This design was run with a modified .lib file in place of the original IHP SG13G2 PDK's. Gate delays, capacitances and power were changed (see the excerpt below), so these are not the results of the original IHP SG13G2. The PDK's .lef, .gds and wire RC files are unchanged.

[src/rtl/counter_pkg.sv]
// Shared types and helpers for the up/down saturating counter.
package counter_pkg;

    typedef enum logic [1:0] {
        RUN    = 2'd0,
        SAT_HI = 2'd1,
        SAT_LO = 2'd2
    } cnt_state_t;

    localparam logic DIR_UP   = 1'b1;
    localparam logic DIR_DOWN = 1'b0;

    function automatic int clamp_val(input int val, input int lo, input int hi);
        if (val < lo) return lo;
        if (val > hi) return hi;
        return val;
    endfunction

endpackage

[src/rtl/counter_updown_sat.sv]
// Parametrised up/down counter with programmable bounds, saturate/wrap mode and event flags.
// Optional sticky interrupt output enabled by defining COUNTER_UPDOWN_SAT_IRQ_EN.
module counter_updown_sat
    import counter_pkg::*;
#(
    parameter int WIDTH     = 3,
    parameter int MIN_VAL   = 0,
    parameter int MAX_VAL   = 2**WIDTH-1,
    parameter int RESET_VAL = MIN_VAL
) (
    input  logic             clk,
    input  logic             rst_n,
    input  logic             clear,
    input  logic             load,
    input  logic [WIDTH-1:0] load_val,
    input  logic             en,
    input  logic             dir,
    input  logic             wrap_mode,
    input  logic [WIDTH-1:0] match_val,
    output logic [WIDTH-1:0] count,
    output logic             match,
    output logic             match_hit,
    output logic             at_max,
    output logic             at_min,
    output logic             wrapped,
`ifdef COUNTER_UPDOWN_SAT_IRQ_EN
    input  logic             irq_ack,
    output logic             irq,
`endif
    output logic             saturated
);

    localparam logic [WIDTH-1:0] MIN_C   = WIDTH'(MIN_VAL);
    localparam logic [WIDTH-1:0] MAX_C   = WIDTH'(MAX_VAL);
    localparam logic [WIDTH-1:0] RESET_C = WIDTH'(RESET_VAL);
    localparam logic [WIDTH:0]   MIN_X   = {1'b0, MIN_C};
    localparam logic [WIDTH:0]   MAX_X   = {1'b0, MAX_C};
    localparam logic [WIDTH:0]   ONE_X   = {{WIDTH{1'b0}}, 1'b1};

    cnt_state_t       state, state_nxt;
    logic [WIDTH-1:0] count_nxt;
    logic [WIDTH-1:0] load_clamped;
    logic [WIDTH:0]   inc, dec;
    logic             wrap_nxt;
    logic             hit_nxt;

    // One extra bit keeps step arithmetic free of silent overflow at the top of the range.
    assign inc          = {1'b0, count} + ONE_X;
    assign dec          = {1'b0, count} - ONE_X;
    assign load_clamped = WIDTH'(clamp_val(int'(load_val), MIN_VAL, MAX_VAL));

    always_comb begin
        count_nxt = count;
        state_nxt = state;
        wrap_nxt  = 1'b0;
        if (clear) begin
            count_nxt = RESET_C;
            state_nxt = RUN;
        end else if (load) begin
            count_nxt = load_clamped;
            state_nxt = RUN;
            if (!wrap_mode && load_clamped == MAX_C)
                state_nxt = SAT_HI;
            else if (!wrap_mode && load_clamped == MIN_C)
                state_nxt = SAT_LO;
        end else begin
            case (state)
                RUN: begin
                    if (en && dir == DIR_UP) begin
                        if (count == MAX_C) begin
                            if (wrap_mode) begin
                                count_nxt = MIN_C;
                                wrap_nxt  = 1'b1;
                            end else begin
                                state_nxt = SAT_HI;
                            end
                        end else begin
                            count_nxt = inc[WIDTH-1:0];
                            if (!wrap_mode && inc == MAX_X)
                                state_nxt = SAT_HI;
                        end
                    end else if (en && dir == DIR_DOWN) begin
                        if (count == MIN_C) begin
                            if (wrap_mode) begin
                                count_nxt = MAX_C;
                                wrap_nxt  = 1'b1;
                            end else begin
                                state_nxt = SAT_LO;
                            end
                        end else begin
                            count_nxt = dec[WIDTH-1:0];
                            if (!wrap_mode && dec == MIN_X)
                                state_nxt = SAT_LO;
                        end
                    end
                end
                // Leaving saturation because wrap mode was switched on costs one idle edge.
                SAT_HI: begin
                    if (wrap_mode) begin
                        state_nxt = RUN;
                    end else if (en && dir == DIR_DOWN) begin
                        count_nxt = dec[WIDTH-1:0];
                        state_nxt = (dec == MIN_X) ? SAT_LO : RUN;
                    end
                end
                SAT_LO: begin
                    if (wrap_mode) begin
                        state_nxt = RUN;
                    end else if (en && dir == DIR_UP) begin
                        count_nxt = inc[WIDTH-1:0];
                        state_nxt = (inc == MAX_X) ? SAT_HI : RUN;
                    end
                end
                default: state_nxt = RUN;
            endcase
        end
    end

    // A hit needs the count to actually move onto match_val; clear never raises it.
    assign hit_nxt = !clear && (count_nxt != count) && (count_nxt == match_val);

    always_ff @(posedge clk or negedge rst_n) begin
        if (!rst_n) begin
            count     <= RESET_C;
            state     <= RUN;
            match_hit <= 1'b0;
            wrapped   <= 1'b0;
        end else begin
            count     <= count_nxt;
            state     <= state_nxt;
            match_hit <= hit_nxt;
            wrapped   <= wrap_nxt;
        end
    end

`ifdef COUNTER_UPDOWN_SAT_IRQ_EN
    // Set is taken from the same edge that raises the pulses so it beats a coincident ack.
    always_ff @(posedge clk or negedge rst_n) begin
        if (!rst_n)
            irq <= 1'b0;
        else if (hit_nxt || wrap_nxt)
            irq <= 1'b1;
        else if (irq_ack || clear)
            irq <= 1'b0;
    end
`endif

    assign match     = (count == match_val);
    assign at_max    = (count == MAX_C);
    assign at_min    = (count == MIN_C);
    assign saturated = (state == SAT_HI) || (state == SAT_LO);

endmodule

[config.mk]
export PLATFORM = ihp-sg13g2
export DESIGN_NAME = counter_updown_sat
export DESIGN_NICKNAME = d
export VERILOG_FILES = /design/src/rtl/counter_pkg.sv /design/src/rtl/counter_updown_sat.sv
export SDC_FILE = /design/constraint.sdc
export NUM_CORES = 1
export LEC_CHECK = 0
export BUFFER_PORTS_ARGS = -buffer_cell sg13g2_buf_2
export CAP_MARGIN = 20
export CORE_AREA = 35 35 98 101
export CTS_CLUSTER_DIAMETER = 50
export DETAILED_ROUTE_END_ITERATION = 7
export DIE_AREA = 0 0 133 136
export HOLD_SLACK_MARGIN = 0.03
export LIB_FILES = /design/modified/sg13g2_stdcell_typ_1p20V_25C.lib
export PLACE_DENSITY = 0.65
export RECOVER_POWER = 50
export SLEW_MARGIN = 20
export SYNTH_ARGS = -nofsm -noshare
export SYNTH_HDL_FRONTEND = slang
export SYNTH_SLANG_ARGS = --single-unit
[constraint.sdc]
create_clock -name clk -period 2.7 [get_ports clk]
set_clock_uncertainty 0.2 [all_clocks]
set_input_delay 0.135 -clock clk [delete_from_list [all_inputs] [get_ports clk]]
set_output_delay 0.135 -clock clk [all_outputs]
set_load 0.03 [all_outputs]
[ihp-sg13g2_excerpts/config.mk]
# Some lines of ihp-sg13g2/config.mk
# The design's config.mk overrides what is set with ?=.
export DONT_USE_CELLS += \
sg13g2_lgcp_1 \
sg13g2_sighold \
sg13g2_slgcp_1 \
sg13g2_dfrbp_2
export CORE_MARGIN ?= 17.5
export PLACE_DENSITY ?= 0.65
export MIN_ROUTING_LAYER    ?= Metal2
export MAX_ROUTING_LAYER    ?= Metal5
[ihp-sg13g2_excerpts/tech.lef]
# Some lines of ihp-sg13g2/lef/sg13g2_tech.lef
LAYER Metal2
  TYPE ROUTING ;
  DIRECTION VERTICAL ;
  PITCH 0.48 ;
  WIDTH 0.20 ;
END Metal2
LAYER Metal3
  TYPE ROUTING ;
  DIRECTION HORIZONTAL ;
  PITCH 0.42 ;
  WIDTH 0.20 ;
END Metal3
LAYER Metal4
  TYPE ROUTING ;
  DIRECTION VERTICAL ;
  PITCH 0.48 ;
  WIDTH 0.20 ;
END Metal4
LAYER Metal5
  TYPE ROUTING ;
  DIRECTION HORIZONTAL ;
  PITCH 0.42 ;
  WIDTH 0.20 ;
END Metal5
# Some lines of ihp-sg13g2/lef/sg13g2_stdcell.lef
SITE CoreSite
  CLASS CORE ;
  SIZE 0.48 BY 3.78 ;
END CoreSite
[ihp-sg13g2_excerpts/setRC.tcl]
# Some lines of ihp-sg13g2/setRC.tcl
# kohm/um and pF/um, for estimates until the routed wires are extracted.
set_layer_rc -layer Metal2 -resistance 2.53519E-03 -capacitance 1.69121E-04
set_layer_rc -layer Metal3 -resistance 1.54329E-03 -capacitance 1.82832E-04
set_layer_rc -layer Metal4 -resistance 6.31424E-04 -capacitance 1.66454E-04
set_layer_rc -layer Metal5 -resistance 6.84051E-04 -capacitance 8.57431E-05
set_wire_rc -signal -resistance 2.07259E-03 -capacitance 1.73072E-04
set_wire_rc -clock -resistance 2.48603E-03 -capacitance 1.44812E-04
[ihp-sg13g2_excerpts/modified/cells.lib]
/* modified .lib (not the original values) */
/* An excerpt, not the whole library; the values are the modified ones that the flow read. Cells:
   for some kinds of gate, the type with the most total area after synthesis of the first run. It
   also covers part of the worst setup path after layout of the first run. Some of that path's arcs
   have their delay table, with only the index points near the path's slews and loads. The other
   tables are samples, cut to their first index points. Other cells, attributes and tables are
   omitted. */
/* /design/modified/sg13g2_stdcell_typ_1p20V_25C.lib (modified) */
library (sg13g2_stdcell_typ_1p20V_25C) {
  delay_model : table_lookup;
  capacitive_load_unit (1,pf);
  leakage_power_unit : "1pW";
  time_unit : "1ns";
  voltage_unit : "1V";
  input_threshold_pct_fall : 50;
  input_threshold_pct_rise : 50;
  nom_voltage : 1.2;
  output_threshold_pct_fall : 50;
  output_threshold_pct_rise : 50;
  slew_lower_threshold_pct_fall : 20;
  slew_lower_threshold_pct_rise : 20;
  slew_upper_threshold_pct_fall : 80;
  slew_upper_threshold_pct_rise : 80;
  power_lut_template (POWER_7x7ds1) {
    variable_1 : input_transition_time;
    variable_2 : total_output_net_capacitance;
  }
  lu_table_template (TIMING_DELAY_7x7ds1) {
    variable_1 : input_net_transition;
    variable_2 : total_output_net_capacitance;
  }
  power_lut_template (passive_POWER_7x1ds1) {
    variable_1 : input_transition_time;
  }
  cell (sg13g2_a21oi_1) {
    area : 9.072;
    cell_leakage_power : 180.874;
    pin (Y) {
      direction : "output";
      function : "!((A1*A2)+B1)";
      max_capacitance : 0.3;
      timing () {
        related_pin : "A1";
        timing_sense : negative_unate;
        timing_type : combinational;
        cell_rise (TIMING_DELAY_7x7ds1) {
          index_1 ("0.0186, 0.0966, 0.174");
          index_2 ("0.001, 0.0234, 0.039");
          values ( \
            "0.0544158, 0.207295, 0.311734", \
            "0.0842714, 0.244948, 0.349878", \
            "0.100614, 0.276604, 0.38287" \
          );
        }
      }
      internal_power () {
        related_pin : "B1";
        rise_power (POWER_7x7ds1) {
          index_1 ("0.0186, 0.0966, 0.174");
          index_2 ("0.001, 0.0234");
          values ( \
            "0.00200635, 0.00240666", \
            "0.00195317, 0.00218401", \
            "0.00209094, 0.00211552" \
          );
        }
      }
    }
    pin (A1) {
      direction : "input";
      capacitance : 0.00280295;
    }
    pin (A2) {
      direction : "input";
      capacitance : 0.00283603;
    }
    pin (B1) {
      direction : "input";
      capacitance : 0.00267681;
    }
  }
  cell (sg13g2_and2_1) {
    area : 9.072;
    cell_leakage_power : 244.946;
    pin (X) {
      direction : "output";
      function : "(A*B)";
      max_capacitance : 0.3;
    }
    pin (A) {
      direction : "input";
      capacitance : 0.00223745;
    }
    pin (B) {
      direction : "input";
      capacitance : 0.00223179;
    }
  }
  cell (sg13g2_and4_1) {
    area : 14.5152;
    pin (X) {
      direction : "output";
      function : "(A*B*C*D)";
      max_capacitance : 0.3;
      timing () {
        related_pin : "D";
        timing_sense : positive_unate;
        timing_type : combinational;
        cell_rise (TIMING_DELAY_7x7ds1) {
          index_1 ("0.0186, 0.0966");
          index_2 ("0.001, 0.0234, 0.039");
          values ( \
            "0.213694, 0.340448, 0.410104", \
            "0.256457, 0.383797, 0.453259" \
          );
        }
      }
    }
    pin (A) {
      direction : "input";
      capacitance : 0.0020854;
    }
    pin (B) {
      direction : "input";
      capacitance : 0.0021963;
    }
    pin (C) {
      direction : "input";
      capacitance : 0.00219225;
    }
    pin (D) {
      direction : "input";
      capacitance : 0.00219925;
    }
  }
  cell (sg13g2_buf_1) {
    area : 7.2576;
    pin (X) {
      direction : "output";
      function : "A";
      max_capacitance : 0.3;
      timing () {
        related_pin : "A";
        timing_sense : positive_unate;
        timing_type : combinational;
        cell_rise (TIMING_DELAY_7x7ds1) {
          index_1 ("0.174, 0.3294, 0.6408");
          index_2 ("0.0234, 0.039");
          values ( \
            "0.261292, 0.327945", \
            "0.310137, 0.376665", \
            "0.380982, 0.446939" \
          );
        }
      }
    }
    pin (A) {
      direction : "input";
      capacitance : 0.00210495;
    }
  }
  cell (sg13g2_buf_8) {
    area : 23.5872;
    cell_leakage_power : 1544.7;
    pin (X) {
      direction : "output";
      function : "A";
      max_capacitance : 2.4;
    }
    pin (A) {
      direction : "input";
      capacitance : 0.00796618;
    }
  }
  cell (sg13g2_dfrbpq_1) {
    area : 48.9888;
    cell_leakage_power : 678.986;
    pin (Q) {
      direction : "output";
      function : "IQ";
      max_capacitance : 0.3;
      timing () {
        related_pin : "CLK";
        timing_sense : non_unate;
        timing_type : rising_edge;
        cell_rise (TIMING_DELAY_7x7ds1) {
          index_1 ("0.0186, 0.0966");
          index_2 ("0.001, 0.0234, 0.039");
          values ( \
            "0.262604, 0.372214, 0.444985", \
            "0.325723, 0.436299, 0.509265" \
          );
        }
      }
    }
    pin (CLK) {
      direction : "input";
      capacitance : 0.00238192;
      internal_power () {
        rise_power (passive_POWER_7x1ds1) {
          index_1 ("0.0186, 0.0966, 0.174");
          values ( \
            "0.00916884, 0.00884821, 0.00887013" \
          );
        }
      }
    }
    pin (D) {
      direction : "input";
      capacitance : 0.00122087;
    }
    pin (RESET_B) {
      direction : "input";
      capacitance : 0.00437453;
    }
    ff (IQ,IQN) {
      clear : "RESET_B'";
      clocked_on : "CLK";
      next_state : "D";
    }
  }
  cell (sg13g2_inv_1) {
    area : 5.4432;
    cell_leakage_power : 157.508;
    pin (Y) {
      direction : "output";
      function : "!(A)";
      max_capacitance : 0.3;
      timing () {
        related_pin : "A";
        timing_sense : negative_unate;
        timing_type : combinational;
        cell_rise (TIMING_DELAY_7x7ds1) {
          index_1 ("0.0186, 0.0966");
          index_2 ("0.001, 0.0234, 0.039");
          values ( \
            "0.0370165, 0.152814, 0.230647", \
            "0.0717001, 0.229282, 0.310216" \
          );
        }
      }
    }
    pin (A) {
      direction : "input";
      capacitance : 0.00232263;
    }
  }
  cell (sg13g2_mux2_1) {
    area : 18.144;
    cell_leakage_power : 403.996;
    pin (X) {
      direction : "output";
      function : "(!S*A0)+(S*A1)";
      max_capacitance : 0.3;
      timing () {
        related_pin : "A0";
        timing_sense : positive_unate;
        timing_type : combinational;
        cell_rise (TIMING_DELAY_7x7ds1) {
          index_1 ("0.0186, 0.0966");
          index_2 ("0.001, 0.0234");
          values ( \
            "0.0832059, 0.157582", \
            "0.120608, 0.195335" \
          );
        }
      }
    }
    pin (A0) {
      direction : "input";
      capacitance : 0.00222444;
    }
    pin (A1) {
      direction : "input";
      capacitance : 0.00230769;
    }
    pin (S) {
      direction : "input";
      capacitance : 0.00404025;
    }
  }
  cell (sg13g2_nand2b_1) {
    area : 9.072;
    cell_leakage_power : 210.934;
    pin (Y) {
      direction : "output";
      function : "!(!A_N*B)";
      max_capacitance : 0.3;
      internal_power () {
        related_pin : "B";
        rise_power (POWER_7x7ds1) {
          index_1 ("0.0186, 0.0966");
          index_2 ("0.001, 0.0234");
          values ( \
            "0.00266857, 0.00286857", \
            "0.00247961, 0.00269628" \
          );
        }
      }
    }
    pin (A_N) {
      direction : "input";
      capacitance : 0.00233187;
    }
    pin (B) {
      direction : "input";
      capacitance : 0.00314638;
    }
  }
  cell (sg13g2_nand4_1) {
    area : 10.8864;
    pin (Y) {
      direction : "output";
      function : "!(A*B*C*D)";
      max_capacitance : 0.3;
      timing () {
        related_pin : "C";
        timing_sense : negative_unate;
        timing_type : combinational;
        cell_rise (TIMING_DELAY_7x7ds1) {
          index_1 ("0.0186, 0.0966, 0.174, 0.3294");
          index_2 ("0.001, 0.0234");
          values ( \
            "0.0324141, 0.0949373", \
            "0.0627493, 0.137344", \
            "0.0803259, 0.172048", \
            "0.103798, 0.227125" \
          );
        }
      }
    }
    pin (A) {
      direction : "input";
      capacitance : 0.00298587;
    }
    pin (B) {
      direction : "input";
      capacitance : 0.00313075;
    }
    pin (C) {
      direction : "input";
      capacitance : 0.00315023;
    }
    pin (D) {
      direction : "input";
      capacitance : 0.00311931;
    }
  }
  cell (sg13g2_nor3_1) {
    area : 9.072;
    cell_leakage_power : 258.629;
    pin (Y) {
      direction : "output";
      function : "!(A+B+C)";
      max_capacitance : 0.3;
      timing () {
        related_pin : "B";
        timing_sense : negative_unate;
        timing_type : combinational;
        cell_rise (TIMING_DELAY_7x7ds1) {
          index_1 ("0.0186, 0.0966");
          index_2 ("0.001, 0.0234, 0.039");
          values ( \
            "0.115553, 0.437667, 0.659225", \
            "0.156302, 0.484208, 0.706362" \
          );
        }
      }
    }
    pin (A) {
      direction : "input";
      capacitance : 0.002469;
    }
    pin (B) {
      direction : "input";
      capacitance : 0.00247825;
    }
    pin (C) {
      direction : "input";
      capacitance : 0.00237698;
    }
  }
  cell (sg13g2_o21ai_1) {
    area : 9.072;
    cell_leakage_power : 177.296;
    pin (Y) {
      direction : "output";
      function : "!((A1+A2)*B1)";
      max_capacitance : 0.3;
      timing () {
        related_pin : "A1";
        timing_sense : negative_unate;
        timing_type : combinational;
        cell_fall (TIMING_DELAY_7x7ds1) {
          index_1 ("0.3294, 0.6408, 1.263");
          index_2 ("0.001, 0.0234, 0.039");
          values ( \
            "0.202875, 0.463279, 0.600511", \
            "0.250417, 0.597794, 0.764162", \
            "0.303461, 0.788298, 1.00589" \
          );
        }
      }
    }
    pin (A1) {
      direction : "input";
      capacitance : 0.00273096;
    }
    pin (A2) {
      direction : "input";
      capacitance : 0.00270589;
    }
    pin (B1) {
      direction : "input";
      capacitance : 0.0025998;
    }
  }
  cell (sg13g2_or2_1) {
    area : 9.072;
    cell_leakage_power : 238.982;
    pin (X) {
      direction : "output";
      function : "(A+B)";
      max_capacitance : 0.3;
    }
    pin (A) {
      direction : "input";
      capacitance : 0.00251812;
    }
    pin (B) {
      direction : "input";
      capacitance : 0.00234306;
    }
  }
  cell (sg13g2_or4_1) {
    area : 14.5152;
    pin (X) {
      direction : "output";
      function : "(A+B+C+D)";
      max_capacitance : 0.3;
      timing () {
        related_pin : "D";
        timing_sense : positive_unate;
        timing_type : combinational;
        cell_fall (TIMING_DELAY_7x7ds1) {
          index_1 ("0.0186, 0.0966, 0.174");
          index_2 ("0.001, 0.0234");
          values ( \
            "0.170268, 0.275201", \
            "0.201557, 0.306919", \
            "0.230563, 0.336408" \
          );
        }
      }
    }
    pin (A) {
      direction : "input";
      capacitance : 0.00263961;
    }
    pin (B) {
      direction : "input";
      capacitance : 0.00254709;
    }
    pin (C) {
      direction : "input";
      capacitance : 0.00251368;
    }
    pin (D) {
      direction : "input";
      capacitance : 0.00242994;
    }
  }
  cell (sg13g2_xor2_1) {
    area : 14.5152;
    cell_leakage_power : 380.723;
    pin (X) {
      direction : "output";
      function : "(A^B)";
      max_capacitance : 0.3;
      timing () {
        related_pin : "A";
        timing_sense : non_unate;
        timing_type : combinational;
        cell_rise (TIMING_DELAY_7x7ds1) {
          index_1 ("0.0186, 0.0966, 0.174");
          index_2 ("0.001, 0.0234, 0.039");
          values ( \
            "0.062837, 0.204014, 0.300705", \
            "0.0934534, 0.239431, 0.336437", \
            "0.11219, 0.269244, 0.367062" \
          );
        }
      }
    }
    pin (A) {
      direction : "input";
      capacitance : 0.00494093;
    }
    pin (B) {
      direction : "input";
      capacitance : 0.00441662;
    }
  }
}
(results with the modified .lib)
Word-level counts from Yosys, hierarchy flattened
Cells that the tools add are included.
- bits in registers: 7
- input bits: 13
- output and inout port bits: 9
- word-level logic and storage cells: 78
- add/subtract/negate cells: 2
- equality and inequality tests: 15
- multiplexer cells: 40
- bitwise logic cells: 1
- reductions and logical operators: 16
- operators by type and width (kind ; number):
    3-bit 2-to-1 mux ; 12
    2-bit 2-to-1 mux ; 17
    6-bit != test (second input constant) ; 4
    5-bit != test (second input constant) ; 3
    1-bit 2-to-1 mux ; 9
    3-bit one-hot mux with 3 select lines ; 1
    1-bit logical AND ; 8
    7-bit AND reduction ; 1
    3-bit == test ; 2
    3-bit == test (second input constant) ; 2
    3-bit logical NOT ; 2
    2-bit one-hot mux with 3 select lines ; 1
    3-bit by 1-bit adder with 4-bit output (second input constant) ; 1
    4-bit by 3-bit == test with 1-bit output (second input constant) ; 1
    4-bit logical NOT ; 1
    3-bit by 1-bit subtractor with 4-bit output (second input constant) ; 1
    3-bit != test ; 1
    2-bit by 1-bit == test with 1-bit output (second input constant) ; 1
    2-bit == test (second input constant) ; 1
    1-bit logical NOT ; 2
    2-bit logical NOT ; 1
    1-bit logical OR ; 1
    1-bit inverter ; 1

Depth between registers and ports, before layout
Gate-level depths: netlist of the first run.
- word-level depth: 10
- depth in mapped cells: 9
- mapped depth without buffers: 7

Worst setup path before layout of the first run
No wires, ideal clock.
- kind: flip-flop to flip-flop
- start: reg count[0]
- end: reg match_hit
- setup time: 0.211 ns
- data arrival time: 1.851 ns
- data required time: 2.289 ns
- path slack: 0.439 ns
- stages on the path, launching flop included: 8
- buffers on the path: 1
- clock period less this slack: 2.261 ns
- cell sequence: dfrbpq_1 > buf_4 > nor4_1 > or4_1 > nor3_1 > o21ai_1 > nand4_1 > and4_1
- word-level cells in the longest chain between the ends: 10
- elaborated cells between the ends (all ways): 21
- those cells by class: add/sub (2); eq/ne (3); mux (13); reduce/logical (3)
- RTL lines (element ; RTL line ; RTL):
    start: declaration ; counter_updown_sat.sv:20 ; output logic [WIDTH-1:0] count,
    start signal: assignment ; counter_updown_sat.sv:129 ; count <= count_nxt;
    3-bit by 1-bit subtractor with 4-bit output, or another cell as far along ; counter_updown_sat.sv:49 ; assign dec = {1'b0, count} - ONE_X;
    3-bit 2-to-1 mux ; counter_updown_sat.sv:83 ; if (count == MIN_C) begin
    3-bit 2-to-1 mux ; counter_updown_sat.sv:82 ; end else if (en && dir == DIR_DOWN) begin
    3-bit 2-to-1 mux ; counter_updown_sat.sv:69 ; if (en && dir == DIR_UP) begin
    3-bit one-hot mux with 3 select lines ; counter_updown_sat.sv:67 ; case (state)
    3-bit 2-to-1 mux ; counter_updown_sat.sv:59 ; end else if (load) begin
    3-bit 2-to-1 mux ; counter_updown_sat.sv:56 ; if (clear) begin
    3-bit != test ; counter_updown_sat.sv:120 ; assign hit_nxt = !clear && (count_nxt != count) && (count_nxt == match_val);
    1-bit logical AND ; counter_updown_sat.sv:120 ;
    1-bit logical AND (*) ; counter_updown_sat.sv:120 ;
    via hit_nxt ; counter_updown_sat.sv:45 ; logic hit_nxt;
    end signal: assignment ; counter_updown_sat.sv:131 ; match_hit <= hit_nxt;
    end: declaration ; counter_updown_sat.sv:22 ; output logic match_hit,
Mark *: on every way through the listed nets, which the timed path passes. The rest lies on a longest branch.
A chain may end at the register's enable or synchronous reset.

Final worst setup path of the first run
Ends and elaborated chain as after synthesis.

The excerpt's cells in the synthesized netlist of the first run
- cells by type (library cell ; number ; area (um^2)):
    dfrbpq_1 ; 7 ; 342.9
    a21oi_1 ; 13 ; 117.9
    nand2b_1 ; 11 ; 99.8
    nor3_1 ; 11 ; 99.8
    xor2_1 ; 6 ; 87.1
    o21ai_1 ; 8 ; 72.6
    buf_8 ; 3 ; 70.8
    mux2_1 ; 3 ; 54.4
    nand4_1 ; 5 ; 54.4
    or2_1 ; 4 ; 36.3
    inv_1 ; 5 ; 27.2
    and2_1 ; 2 ; 18.1
    and4_1 ; 1 ; 14.5
    buf_1 ; 2 ; 14.5
    or4_1 ; 1 ; 14.5
    other types (16) ; 56 ; 624.1
    total ; 138 ; 1749.0

Worst setup path after layout of the first run, arc by arc
Loads are pin plus wire capacitance. Wire resistance can move a delay away from a plain table lookup.
- kind: flip-flop to flip-flop
- clock arrival at the launching flip-flop: 0.2366 ns
- arc by arc (library cell ; timing arc ; transitions ; input wire delay (ns) ; slew at the input (ns) ; fanout ; load (pF) ; cell delay (ns) ; arrival at the output (ns)):
    dfrbpq_1 ; CLK to Q ; rise to rise ; 0.0000 ; 0.0638 ; 5 ; 0.0250 ; 0.4167 ; 0.6533
    buf_1 ; A to X ; rise to rise ; 0.0003 ; 0.1805 ; 6 ; 0.0252 ; 0.2710 ; 0.9246
    nor4_1 ; A to Y ; rise to fall ; 0.0001 ; 0.1678 ; 1 ; 0.0041 ; 0.1542 ; 1.0790
    or4_1 ; D to X ; fall to fall ; 0.0000 ; 0.0994 ; 1 ; 0.0030 ; 0.2122 ; 1.2912
    nor3_1 ; B to Y ; fall to rise ; 0.0000 ; 0.0508 ; 4 ; 0.0153 ; 0.3396 ; 1.6308
    o21ai_1 ; A1 to Y ; rise to fall ; 0.0001 ; 0.3741 ; 1 ; 0.0044 ; 0.2508 ; 1.8818
    nand4_1 ; C to Y ; fall to rise ; 0.0000 ; 0.1576 ; 1 ; 0.0034 ; 0.0862 ; 1.9680
    and4_1 ; D to X ; rise to rise ; 0.0000 ; 0.0605 ; 1 ; 0.0020 ; 0.2421 ; 2.2102
- data arrival time: 2.2102 ns
- data required time: 2.5396 ns
- path slack: 0.3294 ns

(results with the modified .lib)
==> flow_summary.ini, run 1 <==
[logic_synthesis]
syn_area_per_cell_sq_um = 12.7
synth-warning-count = 1
synth-seq-area-share_pct = 19.6
yosys_cell_types = 31
netlist_top_cells_area = sg13g2_dfrbpq_1 (20%), sg13g2_a21oi_1 (6.7%), sg13g2_nand2b_1 (5.7%), sg13g2_nor3_1 (5.7%), sg13g2_nor2_1 (5.0%)
synth_top_area_cell = sg13g2_dfrbpq_1
yosysTopAreaCellShare_pct = 19.6
mappedNetlistNets = 151
synth-seq-cells = 7
postSynthCellCount = 138
syn-cell-area_sq_mm = 0.00175

[grt]
grt_first_pass_wirelength_mm = 6.73
antenna_violations_before_repair = 0
grt_max_degree = 9
global_route.overflow_total = 0
grt_pass1_vias = 1077
groute.usage.overall_pct = 3.22

[timing]
final-hold-violation-count = 0
timing.final.crit_share_pct = 87.8
finalSetupViolations = 0
max_freq_ghz = 0.422
timing.max_slew.rel_slack_pct = 85.1
final_critical_path_time_including_i_o_delays_and_setup_ns = 2.37
rsz_0062_raised_after_global_routing = false
worstMarginPinSlew_ns = 0.374
setup-tns-final_ns = 0
max_fanout_violation_count = 0
number_of_max_slew_violations_in_the_final_report = 0

[floorplan]
die_span_in_x_um = 133
tap-cell-count = 0
start_util_pct = 46.0
top_level_ports = 22
fp.dieH_um = 136
die_area_sq_mm = 0.0181
fp-row-count = 16
floorplan.core_area_sq_mm = 0.00380

[critical_path]
cpLargestDelayFamily = simple AND/OR/NAND/NOR gates
critical_path_arrival_ns = 2.21
cpMaxStageDelayCell = sg13g2_dfrbpq_1
crit_type = register to register
critPathMaxFanout = 6
worst-endpoint-required_ns = 2.54
crit_path_start_kind = register
crit_path_cell_trace = buf_1, nor4_1, or4_1, nor3_1, o21ai_1, nand4_1, and4_1
critical_path.endpoint_type = register
critPathMaxStageDelay_ns = 0.42
timing.critical_path.buf_inv = 1

[drt]
wirelength_mm = 4.46
detail-route-antenna-nets = 0
drcViolationCount = 0
first_iter_violations = 93
per_cell_via_count_in_the_routed_design = 6.60
maxUsedRoutingLayer = Metal4
routed-wl-metal3_mm = 2.16
avgRoutedWirePerCell_um = 25.8
routedLengthmetal2_mm = 2.03
detail_route.first_pass.iterations = 4
detailroute.via_count = 1142
route.metal4.wl_um = 262

[finish]
layout_commonest_cell = sg13g2_buf_2
mostFrequentLayoutCells = sg13g2_buf_2 (23), sg13g2_buf_1 (21), sg13g2_a21oi_1 (13), sg13g2_nor2_1 (12)
areaGrowthSynthToFinish_pct = 11.2
n_antenna_cell = 0
final_layout_size_suffix_gt1_share_pct = 15.0
num-nets-final = 187

[clock_network]
cts_buffers = 3
clk-insertion-delay-late_ns = 0.24
cts_tree = done
ctsLongestPathBuffers = 2
cts_sinks = 7
path_clk_slew_ns = 0.06
clock_tree.htree_level_count = 1
clk_root_buffer_cell = sg13g2_buf_2
cts_post_setup_buffers_inserted = 0

[pwr]
p_total_uw = 338
power.density_mw_per_mm2 = 174
total_leakage_power_uw = 0.220
vdd_drop_max_v = 0.000783

[place]
gp_routability_congestion = 0.482
port-buffer-count = 21
hpwlAfterDp_mm = 3.72

[min_path]
min_path_type = input port to register

[run_status]
run_status = finished clean

[flow_run]
maxCapViolations = 0
report_power, final:
| part | total [uW] | switching (uW) | internal [uW] |
|---|---|---|---|
| combinational | 148 | 76.2 | 72.2 |
| sequential | 130 | 6.50 | 124 |
| clock | 59.1 | 21.9 | 37.1 |
| total | 338 | 105 | 233 |
through the flow:
stage | instance area [sq um] | util (%) | std cells | worst slack [ns] | hold WS [ns]
2_1_floorplan | 1750 | - | 138 | 0.439 | 0.0305
3_3_place_gp | 1890 | 49.6 | 167 | 0.415 | 0.289
3_5_place_dp | 1890 | 49.6 | 167 | 0.408 | 0.287
4_1_cts | 1940 | 51.0 | 172 | 0.360 | 0.0327
5_1_grt | 1950 | 51.1 | 173 | 0.179 | 0.0467
6_report | 1950 | 51.1 | 173 | 0.329 | 0.0552
tightest hold or removal path, cell delays in order:
cell and delay [ns]:
sg13g2_buf_2 0.15, sg13g2_inv_8 0.07, sg13g2_nor4_1 0.09
synth_stat cells:
cell type and n:
sg13g2_o21ai_1 8, sg13g2_nor2_1 12, sg13g2_or3_1 2, sg13g2_nor2b_1 6, sg13g2_or4_1 1, sg13g2_nor2b_2 1
sg13g2_nand3_1 5, sg13g2_nand2_1 6, sg13g2_and4_1 1, sg13g2_nor4_2 1, sg13g2_buf_4 4, sg13g2_buf_2 1
sg13g2_a22oi_1 1, sg13g2_inv_8 1, sg13g2_a21o_1 4, sg13g2_nor3_1 11, sg13g2_nand2b_1 11, sg13g2_a21oi_1 13
sg13g2_buf_16 1, sg13g2_xor2_1 6, sg13g2_a221oi_1 4, sg13g2_xnor2_1 2, sg13g2_inv_1 5, sg13g2_dfrbpq_1 7
sg13g2_buf_1 2, sg13g2_nor4_1 5, sg13g2_buf_8 3, sg13g2_and2_1 2, sg13g2_mux2_1 3, sg13g2_or2_1 4
sg13g2_nand4_1 5
logic make-up (layout without fill, tap and decap cells):
family | after synthesis | in the layout | synth area share [%]
and+or+nand+nor | 73 | 73 | 39.0
AOI/OAI and AO/OA | 30 | 30 | 17.7
buffers and inverters | 17 | 52 | 13.9
xor gates and xnor gates | 8 | 8 | 6.64
DFF | 7 | 7 | 19.6
muxes | 3 | 3 | 3.11
per-layer routing:
layer,GRT usage [%],up-vias
Metal1,-,563
Metal3,5.49,54
Metal5,0,-
Metal2,7.61,525
Metal4,0,0
repair_timing:
action / CTS / global route
hold buffers: 1 / 1
endpoints found under the hold margin: 1 / 1
gates resized for setup: 0 / 0
layout make-up:
cell class / instances / area, sq um
fillers: 257 / 1860
repair buffers: 42 / 357
inverters: 6 / 45.4
clock buffers: 4 / 36.3
flip-flops and latches: 7 / 343
multi-input cells: 114 / 1160
path summary, 6_finish.rpt:
check / start / endpoint / slack (ns) / depth (start not counted)
worst min register to register: state[0] / state[0] / 0.59 / 3
worst min-delay path: en / wrapped / 0.06 / 3
worst max-delay path: count[0] / match_hit / 0.33 / 7
worst max register to register: count[0] / match_hit / 0.33 / 7
max in group asynchronous: rst_n / count[0] / 2.05 / 1
min in group asynchronous: rst_n / wrapped / 0.22 / 1
sequential cells by signal (all words and copies together), names as in the netlist:
register and count:
count 3, wrapped 1, state 2, match_hit 1
Note: power is estimated with default switching activity, not from simulation.
==> run 2, diff against run 1 <==
--- a/config.mk
+++ b/config.mk
@@ -5,6 +5,7 @@
 export SDC_FILE = /design/constraint.sdc
 export NUM_CORES = 1
 export LEC_CHECK = 0
+export ABC_AREA = 1
 export BUFFER_PORTS_ARGS = -buffer_cell sg13g2_buf_2
 export CAP_MARGIN = 20
 export CORE_AREA = 35 35 98 101
@@ -13,7 +14,7 @@
 export DIE_AREA = 0 0 133 136
 export HOLD_SLACK_MARGIN = 0.03
 export LIB_FILES = /design/modified/sg13g2_stdcell_typ_1p20V_25C.lib
-export PLACE_DENSITY = 0.65
+export PLACE_DENSITY = 0.62
 export RECOVER_POWER = 50
 export SLEW_MARGIN = 20
 export SYNTH_ARGS = -nofsm -noshare
(results with the modified .lib)
==> flow_summary.ini, run 2 <==
[floorplan]
top_level_ports = 22
start_util_pct = 43.5
fp-row-count = 16
die_area_sq_mm = 0.0181
floorplan.core_area_sq_mm = 0.00380
fp.dieH_um = 136
tap-cell-count = 0
die_span_in_x_um = 133

[grt]
antenna_violations_before_repair = 0
grt_pass1_vias = 1048
grt_first_pass_wirelength_mm = 6.25
grt_max_degree = 8
global_route.overflow_total = 0
groute.usage.overall_pct = 2.98

[logic_synthesis]
synth-warning-count = 1
yosys_cell_types = 22
yosysTopAreaCellShare_pct = 20.7
synth-seq-area-share_pct = 20.7
synth_ff_type = sg13g2_dfrbpq_1
synth-seq-cells = 7
yosys-top-cells-count = sg13g2_nand2_1 (45), sg13g2_inv_1 (15), sg13g2_nand3_1 (14), sg13g2_a21oi_1 (12)
netlist_top_cells_area = sg13g2_dfrbpq_1 (21%), sg13g2_nand2_1 (20%), sg13g2_nand3_1 (7.7%), sg13g2_a21oi_1 (6.6%), sg13g2_nor2_2 (5.9%)
postSynthCellCount = 154
yosysMostFrequentCell = sg13g2_nand2_1
synth_top_area_cell = sg13g2_dfrbpq_1
mappedNetlistNets = 167
syn_area_per_cell_sq_um = 10.7
syn-cell-area_sq_mm = 0.00165

[timing]
finalSetupViolations = 0
final_critical_path_time_including_i_o_delays_and_setup_ns = 2.18
rsz_0062_raised_after_global_routing = false
timing.max_slew.rel_slack_pct = 86.3
setup-tns-final_ns = 0
final-hold-violation-count = 0
number_of_max_slew_violations_in_the_final_report = 0
timing.final.crit_share_pct = 80.8
worstMarginPinSlew_ns = 0.343
max_freq_ghz = 0.459
max_fanout_violation_count = 0

[finish]
final_layout_size_suffix_gt1_share_pct = 26.5
biggestRegsByFlops = count: 3 flops, state: 2 flops
max_flop_register = count
layout_commonest_cell = sg13g2_nand2_1
postLayoutCoreUtil_pct = 48.8
n_antenna_cell = 0
num-nets-final = 195
final_cell_area_sq_mm = 0.00185
mostFrequentLayoutCells = sg13g2_nand2_1 (45), sg13g2_buf_2 (20), sg13g2_inv_1 (15), sg13g2_nand3_1 (14), sg13g2_a21oi_1 (12)
areaGrowthSynthToFinish_pct = 12.2
largest_reg_flops = 3

[drt]
first_iter_violations = 29
drcViolationCount = 0
routed-wl-metal3_mm = 1.77
detail_route.first_pass.iterations = 4
wirelength_mm = 3.93
avgRoutedWirePerCell_um = 21.7
route.metal4.wl_um = 64
detail-route-antenna-nets = 0
routedLengthmetal2_mm = 2.10
detailroute.via_count = 1012
per_cell_via_count_in_the_routed_design = 5.59

[clock_network]
path_clk_slew_ns = 0.06
cts_buffers = 3
clk-insertion-delay-late_ns = 0.23
post_cts_resized = 0
cts_tree = done
cts_sinks = 7
clk_root_buffer_cell = sg13g2_buf_2
ctsLongestPathBuffers = 2
clock_tree.htree_level_count = 1

[critical_path]
crit_path_start_kind = register
critPathMaxFanout = 6
reg2reg_depth = 13
worst-endpoint-required_ns = 2.52
critical_path.startpoint = count[1]
critical_path.endpoint_type = register
crit_type = register to register
r2r_start = count[1]
critPathCapture = match_hit
crit-reg2reg-capture = match_hit
critical_path_arrival_ns = 2.00
ff2ff_setup_slack_ns = 0.52

[place]
gp_routability_congestion = 0.502
hpwlAfterDp_mm = 3.40
dpl_cell_area_sq_mm = 0.00179
port-buffer-count = 21

[run_status]
run_status = finished clean

[pwr]
total_leakage_power_uw = 0.235
vdd_drop_max_v = 0.00120
p_total_uw = 306
power.density_mw_per_mm2 = 165

[flow_run]
maxCapViolations = 0

[min_path]
min_path_type = input port to register
==> run 2: power breakdown <==
group	internal (uW)	switching, uW
sequential	123	6.90
clock	37.0	19.2
combinational	50.4	69.7
==> run 2: cell families (layout without fill, tap and decap cells) <==
logic type	after synthesis	after routing	share of synthesized area, %
xor gates and xnor gates	5	5	4.39
DFF	7	7	20.7
AOI/OAI and AO/OA	23	23	14.3
and+or+nand+nor	90	90	46.1
buffers and inverters	29	56	14.5
==> run 2: final cells by class <==
class                   count  area [sq um]
fillers                   244          1950
inverters                  26           169
repair buffers             26           236
multi-input cells         118          1070
flip-flops and latches      7           343
clock buffers               4          36.3
==> run 2: what timing repair did <==
item / 4_1_cts / 5_1_grt
hold endpoints to repair: 2 / 0
setup buffers: 0 / 0
hold buffers: 2 / 0
==> run 2: per-layer routing <==
metal   global-route usage (%)  part of all wire, %  up-vias
Metal2                    7.51                   53      444
Metal5                       0                    0        -
Metal4                       0                  1.6        0
Metal1                       -                    -      551
Metal3                    4.73                   45       17
==> run 2: worst min-delay path by stage <==
stage                 start   endpoint  slack [ns]  depth (start not counted)
5_1_grt        match_val[1]  match_hit        0.05                          5
6_report              clear   count[0]        0.06                          4
4_1_cts               clear   count[0]        0.04                          4
3_5_place_dp   match_val[2]  match_hit        0.27                          4
3_3_place_gp   match_val[2]  match_hit        0.27                          4
2_1_floorplan     wrap_mode    wrapped        0.07                          2
==> run 2: worst max-delay path, stage by stage, from the launching register on <==
cell and delay (ns):
sg13g2_dfrbpq_1 0.45, sg13g2_buf_1 0.32, sg13g2_nor2_2 0.17, sg13g2_nand2_1 0.08
sg13g2_inv_2 0.07, sg13g2_nand2_1 0.04, sg13g2_nand3_1 0.07, sg13g2_nand2_1 0.04
sg13g2_nand4_1 0.18, sg13g2_nand3_1 0.10, sg13g2_inv_2 0.08, sg13g2_nand2b_2 0.03
sg13g2_nand3_1 0.08, sg13g2_nor2_2 0.08
==> run 2: through the flow <==
| step | setup slack [ns] | hold slack [ns] | cells |
|---|---|---|---|
| after floorplan | 0.693 | 0.0745 | 154 |
| after global placement | 0.551 | 0.268 | 175 |
| after detailed placement | 0.562 | 0.271 | 175 |
| after CTS | 0.522 | 0.0445 | 181 |
| after global routing | 0.338 | 0.0532 | 181 |
| final | 0.519 | 0.0580 | 181 |
